$ cat config.mk
export PLATFORM = asap7
export DESIGN_NAME = mem_initiator_flat
export DESIGN_NICKNAME = d
export VERILOG_FILES = /design/src/rtl/mem_initiator_if.sv /design/src/rtl/mem_initiator.sv /design/src/flat_wrapper.sv
export SDC_FILE = /design/constraint.sdc
export NUM_CORES = 1
export LEC_CHECK = 0
export BUFFER_PORTS_ARGS = -buffer_cell BUFx2_ASAP7_75t_R
export CAP_MARGIN = 30
export CORE_MARGIN = 1
export CORE_UTILIZATION = 48
export CORNER = WC
export CTS_BUF_LIST = BUFx4_ASAP7_75t_R BUFx8_ASAP7_75t_R
export CTS_CLUSTER_DIAMETER = 25
export DETAILED_ROUTE_END_ITERATION = 8
export PLACE_DENSITY = 0.8
export SLEW_MARGIN = 20
export SYNTH_ARGS = -nofsm -noshare
export SYNTH_HDL_FRONTEND = slang
export SYNTH_SLANG_ARGS = --single-unit
$ cat constraint.sdc
# times in ps, capacitances in fF
create_clock -name Clock -period 390 [get_ports Clock]
set_input_delay 39 -clock Clock [delete_from_list [all_inputs] [get_ports Clock]]
set_output_delay 39 -clock Clock [all_outputs]
set_load 10 [all_outputs]
$ cat src/rtl/mem_initiator_if.sv
// Bundle of the fetch client, load/store client and RAM strobe signals
// that meet at the mem_initiator.
//
// Handshake: a client raises its Req with a stable address (and DWe/DWData)
// and holds it until its Done pulses for one cycle; Fault and RData are valid
// in that Done cycle. The client drops Req in the same update in which it
// sees Done. MemRead/MemWrite are single-cycle strobes, never both high.
// MemRData is updated by the RAM on the falling edge inside the strobe cycle.
interface mem_initiator_if #(
    parameter int ADDR_W = 16,
    parameter int DATA_W = 32
);
    // Fetch client
    logic              IReq;
    logic [ADDR_W-1:0] IAddr;
    logic [DATA_W-1:0] IRData;
    logic              IDone;
    logic              IFault;
    // Load/store client
    logic              DReq;
    logic              DWe;
    logic [ADDR_W-1:0] DAddr;
    logic [DATA_W-1:0] DWData;
    logic [DATA_W-1:0] DRData;
    logic              DDone;
    logic              DFault;
    // RAM port
    logic              MemRead;
    logic              MemWrite;
    logic [ADDR_W-1:0] MemAddress;
    logic [DATA_W-1:0] MemWData;
    logic [DATA_W-1:0] MemRData;

    // Initiator side
    modport master (
        input  IReq, IAddr,
        output IRData, IDone, IFault,
        input  DReq, DWe, DAddr, DWData,
        output DRData, DDone, DFault,
        output MemRead, MemWrite, MemAddress, MemWData,
        input  MemRData
    );

    // Clients and RAM side
    modport slave (
        output IReq, IAddr,
        input  IRData, IDone, IFault,
        output DReq, DWe, DAddr, DWData,
        input  DRData, DDone, DFault,
        input  MemRead, MemWrite, MemAddress, MemWData,
        output MemRData
    );
endinterface

$ cat src/rtl/mem_initiator.sv
// Bus master for the shared instruction/data RAM port. Round-robin
// arbitration between fetch and load/store, one strobe cycle per access,
// registered capture of RAM read data, out-of-range addresses fault.
module mem_initiator #(
    parameter int ADDR_W = 16,
    parameter int DATA_W = 32,
    parameter int DEPTH  = 512
) (
    input  logic              Clock,
    input  logic              Reset,
    mem_initiator_if.master   bus,
    output logic              Busy,
    output logic [1:0]        StateDbg
);

    typedef enum logic [1:0] {
        S_IDLE   = 2'd0,
        S_ACCESS = 2'd1,
        S_DONE   = 2'd2
    } state_e;

    localparam logic [ADDR_W:0] DEPTH_W = (ADDR_W + 1)'(DEPTH);

    state_e            state_q, state_d;
    logic              last_data_q, last_data_d;   // 1 = last grant went to data
    logic              gnt_data_q, gnt_data_d;     // port owning the current access
    logic              gnt_read_q, gnt_read_d;
    logic              gnt_fault_q, gnt_fault_d;
    logic              mem_read_q, mem_read_d;
    logic              mem_write_q, mem_write_d;
    logic [ADDR_W-1:0] mem_addr_q, mem_addr_d;
    logic [DATA_W-1:0] mem_wdata_q, mem_wdata_d;
    logic [DATA_W-1:0] i_rdata_q, i_rdata_d;
    logic [DATA_W-1:0] d_rdata_q, d_rdata_d;
    logic              i_done_q, i_done_d;
    logic              d_done_q, d_done_d;
    logic              i_fault_q, i_fault_d;
    logic              d_fault_q, d_fault_d;
    logic              busy_q, busy_d;

    // Grant decode. Done is registered one cycle after the DONE state, so the
    // client's Req is still high in the IDLE cycle that shows Done; masking
    // that port keeps a finished request from being granted a second time.
    logic              i_req_eff;
    logic              d_req_eff;
    logic              grant_any;
    logic              pick_data;
    logic [ADDR_W-1:0] gnt_addr;
    logic              gnt_oob;
    logic              gnt_store;

    assign i_req_eff = bus.IReq & ~i_done_q;
    assign d_req_eff = bus.DReq & ~d_done_q;
    assign grant_any = i_req_eff | d_req_eff;
    assign pick_data = d_req_eff & (~i_req_eff | ~last_data_q);
    assign gnt_addr  = pick_data ? bus.DAddr : bus.IAddr;
    assign gnt_oob   = ({1'b0, gnt_addr} >= DEPTH_W);
    assign gnt_store = pick_data & bus.DWe;

    // State register and all output/bookkeeping flops
    always_ff @(posedge Clock) begin
        if (Reset) begin
            state_q     <= S_IDLE;
            last_data_q <= 1'b0;
            gnt_data_q  <= 1'b0;
            gnt_read_q  <= 1'b0;
            gnt_fault_q <= 1'b0;
            mem_read_q  <= 1'b0;
            mem_write_q <= 1'b0;
            mem_addr_q  <= '0;
            mem_wdata_q <= '0;
            i_rdata_q   <= '0;
            d_rdata_q   <= '0;
            i_done_q    <= 1'b0;
            d_done_q    <= 1'b0;
            i_fault_q   <= 1'b0;
            d_fault_q   <= 1'b0;
            busy_q      <= 1'b0;
        end else begin
            state_q     <= state_d;
            last_data_q <= last_data_d;
            gnt_data_q  <= gnt_data_d;
            gnt_read_q  <= gnt_read_d;
            gnt_fault_q <= gnt_fault_d;
            mem_read_q  <= mem_read_d;
            mem_write_q <= mem_write_d;
            mem_addr_q  <= mem_addr_d;
            mem_wdata_q <= mem_wdata_d;
            i_rdata_q   <= i_rdata_d;
            d_rdata_q   <= d_rdata_d;
            i_done_q    <= i_done_d;
            d_done_q    <= d_done_d;
            i_fault_q   <= i_fault_d;
            d_fault_q   <= d_fault_d;
            busy_q      <= busy_d;
        end
    end

    // Next-state: a faulted grant skips the RAM access entirely
    always_comb begin
        state_d = state_q;
        case (state_q)
            S_IDLE: begin
                if (grant_any) begin
                    state_d = gnt_oob ? S_DONE : S_ACCESS;
                end
            end
            S_ACCESS: state_d = S_DONE;
            S_DONE:   state_d = S_IDLE;
            default:  state_d = S_IDLE;
        endcase
    end

    // Outputs: strobes at grant, capture after the strobe cycle, Done after DONE
    always_comb begin
        last_data_d = last_data_q;
        gnt_data_d  = gnt_data_q;
        gnt_read_d  = gnt_read_q;
        gnt_fault_d = gnt_fault_q;
        mem_read_d  = 1'b0;
        mem_write_d = 1'b0;
        mem_addr_d  = mem_addr_q;
        mem_wdata_d = mem_wdata_q;
        i_rdata_d   = i_rdata_q;
        d_rdata_d   = d_rdata_q;
        i_done_d    = 1'b0;
        d_done_d    = 1'b0;
        i_fault_d   = 1'b0;
        d_fault_d   = 1'b0;
        busy_d      = (state_d != S_IDLE);
        case (state_q)
            S_IDLE: begin
                if (grant_any) begin
                    last_data_d = pick_data;
                    gnt_data_d  = pick_data;
                    gnt_read_d  = ~gnt_store;
                    gnt_fault_d = gnt_oob;
                    if (!gnt_oob) begin
                        mem_addr_d  = gnt_addr;
                        mem_read_d  = ~gnt_store;
                        mem_write_d = gnt_store;
                        if (gnt_store) begin
                            mem_wdata_d = bus.DWData;
                        end
                    end
                end
            end
            S_ACCESS: begin
                // RAM updated MemRData on the falling edge of this cycle
                if (gnt_read_q) begin
                    if (gnt_data_q) begin
                        d_rdata_d = bus.MemRData;
                    end else begin
                        i_rdata_d = bus.MemRData;
                    end
                end
            end
            S_DONE: begin
                if (gnt_data_q) begin
                    d_done_d  = 1'b1;
                    d_fault_d = gnt_fault_q;
                    if (gnt_fault_q) begin
                        d_rdata_d = '0;
                    end
                end else begin
                    i_done_d  = 1'b1;
                    i_fault_d = gnt_fault_q;
                    if (gnt_fault_q) begin
                        i_rdata_d = '0;
                    end
                end
            end
            default: ;
        endcase
    end

    assign bus.MemRead    = mem_read_q;
    assign bus.MemWrite   = mem_write_q;
    assign bus.MemAddress = mem_addr_q;
    assign bus.MemWData   = mem_wdata_q;
    assign bus.IRData     = i_rdata_q;
    assign bus.IDone      = i_done_q;
    assign bus.IFault     = i_fault_q;
    assign bus.DRData     = d_rdata_q;
    assign bus.DDone      = d_done_q;
    assign bus.DFault     = d_fault_q;
    assign Busy           = busy_q;
    assign StateDbg       = state_q;

endmodule

$ cat src/flat_wrapper.sv
// flat-port wrapper written by rule: the top's interface ports become plain ports
module mem_initiator_flat 
#(
    parameter int ADDR_W = 16,
    parameter int DATA_W = 32,
    parameter int DEPTH  = 512
)
  (Clock, Reset, Busy, StateDbg, bus_IReq, bus_IAddr, bus_IRData, bus_IDone, bus_IFault, bus_DReq, bus_DWe, bus_DAddr, bus_DWData, bus_DRData, bus_DDone, bus_DFault, bus_MemRead, bus_MemWrite, bus_MemAddress, bus_MemWData, bus_MemRData);
  mem_initiator_if #(.ADDR_W(ADDR_W), .DATA_W(DATA_W)) bus_i ();
  input  logic Clock;
  input  logic Reset;
  output logic Busy;
  output logic [1:0] StateDbg;
  input wire logic [$bits(bus_i.IReq)-1:0] bus_IReq;
  input wire logic [$bits(bus_i.IAddr)-1:0] bus_IAddr;
  output wire logic [$bits(bus_i.IRData)-1:0] bus_IRData;
  output wire logic [$bits(bus_i.IDone)-1:0] bus_IDone;
  output wire logic [$bits(bus_i.IFault)-1:0] bus_IFault;
  input wire logic [$bits(bus_i.DReq)-1:0] bus_DReq;
  input wire logic [$bits(bus_i.DWe)-1:0] bus_DWe;
  input wire logic [$bits(bus_i.DAddr)-1:0] bus_DAddr;
  input wire logic [$bits(bus_i.DWData)-1:0] bus_DWData;
  output wire logic [$bits(bus_i.DRData)-1:0] bus_DRData;
  output wire logic [$bits(bus_i.DDone)-1:0] bus_DDone;
  output wire logic [$bits(bus_i.DFault)-1:0] bus_DFault;
  output wire logic [$bits(bus_i.MemRead)-1:0] bus_MemRead;
  output wire logic [$bits(bus_i.MemWrite)-1:0] bus_MemWrite;
  output wire logic [$bits(bus_i.MemAddress)-1:0] bus_MemAddress;
  output wire logic [$bits(bus_i.MemWData)-1:0] bus_MemWData;
  input wire logic [$bits(bus_i.MemRData)-1:0] bus_MemRData;
  assign bus_i.IReq = bus_IReq;
  assign bus_i.IAddr = bus_IAddr;
  assign bus_IRData = bus_i.IRData;
  assign bus_IDone = bus_i.IDone;
  assign bus_IFault = bus_i.IFault;
  assign bus_i.DReq = bus_DReq;
  assign bus_i.DWe = bus_DWe;
  assign bus_i.DAddr = bus_DAddr;
  assign bus_i.DWData = bus_DWData;
  assign bus_DRData = bus_i.DRData;
  assign bus_DDone = bus_i.DDone;
  assign bus_DFault = bus_i.DFault;
  assign bus_MemRead = bus_i.MemRead;
  assign bus_MemWrite = bus_i.MemWrite;
  assign bus_MemAddress = bus_i.MemAddress;
  assign bus_MemWData = bus_i.MemWData;
  assign bus_i.MemRData = bus_MemRData;
  mem_initiator #(.ADDR_W(ADDR_W), .DATA_W(DATA_W), .DEPTH(DEPTH)) u_core (.Clock(Clock), .Reset(Reset), .bus(bus_i), .Busy(Busy), .StateDbg(StateDbg));
endmodule
# Yosys cells after proc, flatten, opt, wreduce, memory -nomap -nowiden
# Cells that the tools add are included.
# word_totals
regBits	124
inputBits	101
out_inout_bits	121
# classes
mux	15
n_bitwise	15
n_lt_le_gt_ge	1
n_reduce_logical	12
n_eq_ne	8
# op_table
operator	count
32-bit two-way mux	7
32-bit case mux with 2 select lines	2
16-bit by 10-bit >= comparator with 1-bit output (second input constant)	1
16-bit two-way mux	1
5-bit AND reduction	2
1-bit inverter	9
2-bit by 1-bit inequality test with 1-bit output (second input constant)	4
3-bit OR reduction	2
1-bit bitwise AND	4
2-bit two-way mux	2
2-bit inequality test (second input constant)	2
2-bit case mux with 2 select lines	1
4-bit AND reduction	1
2-bit nonzero test	2
4-bit OR reduction	1
3-bit AND reduction	1
2-bit by 1-bit == test with 1-bit output (second input constant)	1
2-bit == test (second input constant)	1
2-bit zero test	1
1-bit two-way mux	2
1-bit OR	2
2-bit AND reduction	1
2-bit OR reduction	1

# Longest topological paths before layout
# depth
word_depth	11
ltp_mapped	8
ltp_nobuf	5

# Least setup slack after synthesis
# No wires, ideal clock.
# synth_path
path_kind	register -> register
startpoint	register u_core.state_q[0], in the netlist u_core.StateDbg[0]
endpoint	register u_core.d_rdata_q[12], in the netlist u_core.bus.DRData[12]
synth_period_minus_slack_ps	470.3
slack_ps	-80.3
required_time_ps	360.4
t_arrival_ps	440.8
path_stages_with_launch	8
cell_sequence	DFFHQNx1 INVx1 OR3x1 AO21x1 BUFx2 BUFx2 NAND2x1 AND3x1
# synth_between
elab_chain_cells	3
elab_cells_between_ends	9
classes_between	6 x eq/ne; 1 x mux; 2 x reduce/logical
# synth_rtl
element	line	source
start, declared	mem_initiator.sv:24	state_e state_q, state_d;
start signal, assigned	mem_initiator.sv:80	state_q <= state_d;
2-bit == test / 2-bit by 1-bit == test with 1-bit output (equally long branches)	mem_initiator.sv:131	case (state_q)
2-bit by 1-bit inequality test with 1-bit output (no source line) / 2-bit nonzero test (equally long branches)	--	
5-bit AND reduction (no source line)	--	
end signal, assigned	mem_initiator.sv:90	d_rdata_q <= d_rdata_d;
end, declared	mem_initiator.sv:34	logic [DATA_W-1:0] d_rdata_q, d_rdata_d;
# Several ways; a longest one is shown, not always the timed one.
# A chain may end at the register's enable or synchronous reset.

# Final worst setup path
# layout_path
startpoint	register u_core.i_done_q, in the netlist u_core.bus.IDone
endpoint	register u_core.mem_wdata_q[15], in the netlist u_core.bus.MemWData[15]
# layout_between
elab_chain_cells	9
elab_cells_between_ends	11
classes_between	1 x order compare; 1 x mux; 8 x bitwise; 1 x reduce/logical
# layout_rtl
element	line	source
start, declared	mem_initiator.sv:35	logic i_done_q, i_done_d;
start signal, assigned	mem_initiator.sv:91	i_done_q <= i_done_d;
1-bit inverter (*)	mem_initiator.sv:52	assign i_req_eff = bus.IReq & ~i_done_q;
1-bit bitwise AND (*)	mem_initiator.sv:52	
1-bit inverter	mem_initiator.sv:55	assign pick_data = d_req_eff & (~i_req_eff | ~last_data_q);
1-bit OR	mem_initiator.sv:55	
1-bit bitwise AND	mem_initiator.sv:55	
16-bit two-way mux	mem_initiator.sv:56	assign gnt_addr = pick_data ? bus.DAddr : bus.IAddr;
16-bit by 10-bit >= comparator with 1-bit output	mem_initiator.sv:57	assign gnt_oob = ({1'b0, gnt_addr} >= DEPTH_W);
1-bit inverter (no source line)	--	
4-bit AND reduction (no source line) (*)	--	
end signal, assigned	mem_initiator.sv:88	mem_wdata_q <= mem_wdata_d;
end, declared	mem_initiator.sv:32	logic [DATA_W-1:0] mem_wdata_q, mem_wdata_d;
# Every way passes the cells marked *; elsewhere a longest branch is shown, timed or not.

==> impl_metrics.ini <==
[cts]
cts_tree = built
htreeDepth = 4
clock_path_buffers = 2
root_buffer = BUFx4
numClockSinks = 124
cts_buffers = 17
path_clk_slew_ps = 24
clk-insertion-delay-late_ps = 112

[logic_synthesis]
syn_area_um2 = 80.7
postSynthAreaPerCell_um2 = 0.119
synthArstFlopShare_pct = 0
synth_top_area_cell = DFFHQNx1
yosysUniqueCellTypes = 23
yosysWarningCount = 1
syn-instance-count = 677
yosys-top-cells-count = INVx1 (129), DFFHQNx1 (124), NAND2x1 (103)
synth.net_count = 778
synth_area_leaders = DFFHQNx1 (45%), NAND2x1 (11%), AO21x1 (8.3%)
yosysMostFrequentCell = INVx1
synthFlopType = DFFHQNx1
ys_ff_latch = 124
synth_top_area_share_pct = 44.8
synth_seq_area_share_pct = 44.8

[sta]
final-hold-violation-count = 0
fmax_ghz = 2.50
skew_ps = 6.84
maxSlewViolCount = 0
fin_tns_setup_ps = -119
rsz0062_at_grt = yes
relSlewSlack_pct = 71.7
tightest_slew_ps = 90.5
period_minus_slack_ps = 401
period_share_pct = 103
layout_setup_ws_ps = -10.6
finalSetupViolations = 46

[layout]
antenna_cells = 0
fin_area_um2 = 114
area.growth.synth_to_final_pct = 40.9
fin_util_pct = 69.5
drive_gt1_share_pct = 54.8
fin_nets = 1080

[floorplanning]
die-area_um2 = 224
rows = 47
start_util_pct = 49.3
die_h_um = 15.0
ios = 222
core_area_um2 = 164
die_w_um = 15.0

[critical_path]
end_kind = register
crit-reg2reg-launch = u_core.bus.IDone
worstSetupPathType = reg2reg
crit_fanout = 7
cp_top_family = simple AND/OR/NAND/NOR gates
cp_common_cell = NAND2x1
slowest_stage = DFFHQNx1
path_cells = NAND2x1 -> OAI21x1 -> OR5x2 -> BUFx6f -> BUFx12f -> NAND2x1 -> OA211x2
start_kind = register
worstReg2RegEnd = u_core.bus.MemWData[15]
cp_data_required_time_ps = 481
reg2reg_depth = 7
path_buf_inv = 2
critical-path-max-stage-delay_ps = 89
cp.arrival_ps = 492
rrSetupSlack_ps = -11

[global_routing]
grt_pass1_vias = 6359
grt_util_all_layers_pct = 9.93
grt_first_pass_wirelength_mm = 2.91
grt_overflow = 0
grt_max_degree = 43

[drt]
via_per_inst = 6.12
routedWlPerCell_um = 1.78
first_pass_iters = 4
num_vias = 6644
drc = 0
antenna_left = 0
wirelength_mm = 1.93
drt_iter0_drc = 203

[placement]
post-place-ws_ps = -36.0
gp_congestion = 0.565
port_buffers = 221
dp_hpwl_mm = 1.26
dpl_cell_area_um2 = 98.5

[power]
clkPwrFrac_pct = 36.1
pwr-share-comb_pct = 17.8
internal_power_mw = 0.489
ir_drop_uv = 2380
power_mw = 0.689
power_density_mw_per_mm2 = 6050
p_sw_mw = 0.198
total_leakage_power_nw = 1720
switching_share_pct = 28.7
p_seq_share_pct = 46.1

[min_path]
min_to = u_core.StateDbg[0]
hold_depth = 4
hp-start = bus_IAddr[13]
hold_class = in2reg

[status]
status = finished with violations
failed_checks = negative setup slack

[job]
max_cap_viol_count = 0
-- power by group through the flow --
stage                     combinational, mW  sequential (mW)  clock (mW)
after floorplan                      0.0810            0.327           0
after global placement                0.106            0.327           0
after detailed placement              0.106            0.327           0
after CTS                             0.121            0.317       0.251
after global routing                  0.128            0.317       0.262
final                                 0.123            0.317       0.249
-- cells in the final DEF, fill, tap and decap left out, drive strengths merged --
cell and count:
BUF 389, DFFHQN 124, OR2 2, AND3 73, OR5 2, OAI21 1
OR3 5, AO211 1, AO21 77, AO221 2, OR4 3, NAND2 103
INV 144, NOR2 1, AO32 10, OA21 3, AOI21 1, AND4 3
AND2 13, OA211 35
-- layer usage --
metal  GRT usage, %  routed length (um)
M7                0                   0
M6                0                   0
M5             4.29                 102
M4             5.12                 224
M3             19.0                 913
M2             20.5                 690
-- cell families after synthesis --
logic type	Yosys count	synth area share [%]
compound gates	130	16.2
buf+inv	218	16.7
flops	124	44.8
simple gates	205	22.4
-- what timing repair did --
item,4_1_cts,5_1_grt
endpoints found under the setup margin,2,41
setup buffers,0,5
pin swaps,0,11
gates cloned,0,5
hold endpoints to repair,117,4
hold buffers,108,4
resized for setup,2,42
-- registers in the layout, summed over array words and instances (netlist names) --
| name | count |
|---|---|
| u_core.bus.DRData | 32 |
| u_core.bus.IRData | 32 |
| u_core.bus.MemWData | 32 |
| u_core.bus.MemAddress | 16 |
| u_core.StateDbg | 2 |
| u_core.Busy | 1 |
| u_core.bus.DDone | 1 |
| u_core.bus.DFault | 1 |
| u_core.bus.IDone | 1 |
| u_core.bus.IFault | 1 |
| u_core.bus.MemRead | 1 |
| u_core.bus.MemWrite | 1 |
| u_core.gnt_fault_q | 1 |
| u_core.gnt_read_q | 1 |
| u_core.last_data_q | 1 |
-- how the worst max path moves through the flow --
stage	cells after the start	start	slack [ps]	to
6_report	7	u_core.bus.IDone	-11	u_core.bus.MemWData[15]
5_1_grt	7	u_core.bus.IDone	-21	u_core.bus.MemWData[15]
4_1_cts	5	u_core.StateDbg[0]	0.3	u_core.bus.MemWData[31]
3_5_place_dp	7	bus_DAddr[11]	-36	u_core.bus.MemWData[1]
3_3_place_gp	7	bus_DAddr[11]	-32	u_core.bus.MemWData[30]
2_1_floorplan	8	u_core.bus.DDone	-18	u_core.bus.MemWData[16]
-- metrics by stage --
stage               cells  hold WS, ps
floorplan             677         42.3
global placement      932         73.2
detailed placement    932         72.7
CTS                  1072        0.205
global route         1086       -0.158
finish               1086         7.68
-- area by class of cell --
| type | instances | area [um2] |
|---|---|---|
| fill | 769 | 50.0 |
| sequential | 124 | 36.2 |
| multi-input combinational | 335 | 35.8 |
| timing repair buffer | 372 | 29.2 |
| inverter | 129 | 5.73 |
| clock buffer | 17 | 2.90 |
| tap | 94 | 2.74 |
| clock inverter | 15 | 1.21 |
-- worst min-delay path, delay by kind of cell --
family / cells / cell delay, ps
AND/OR/NAND/NOR: 3 / 81
buffers and inverters: 1 / 21
(Power assumes the default switching activity.)
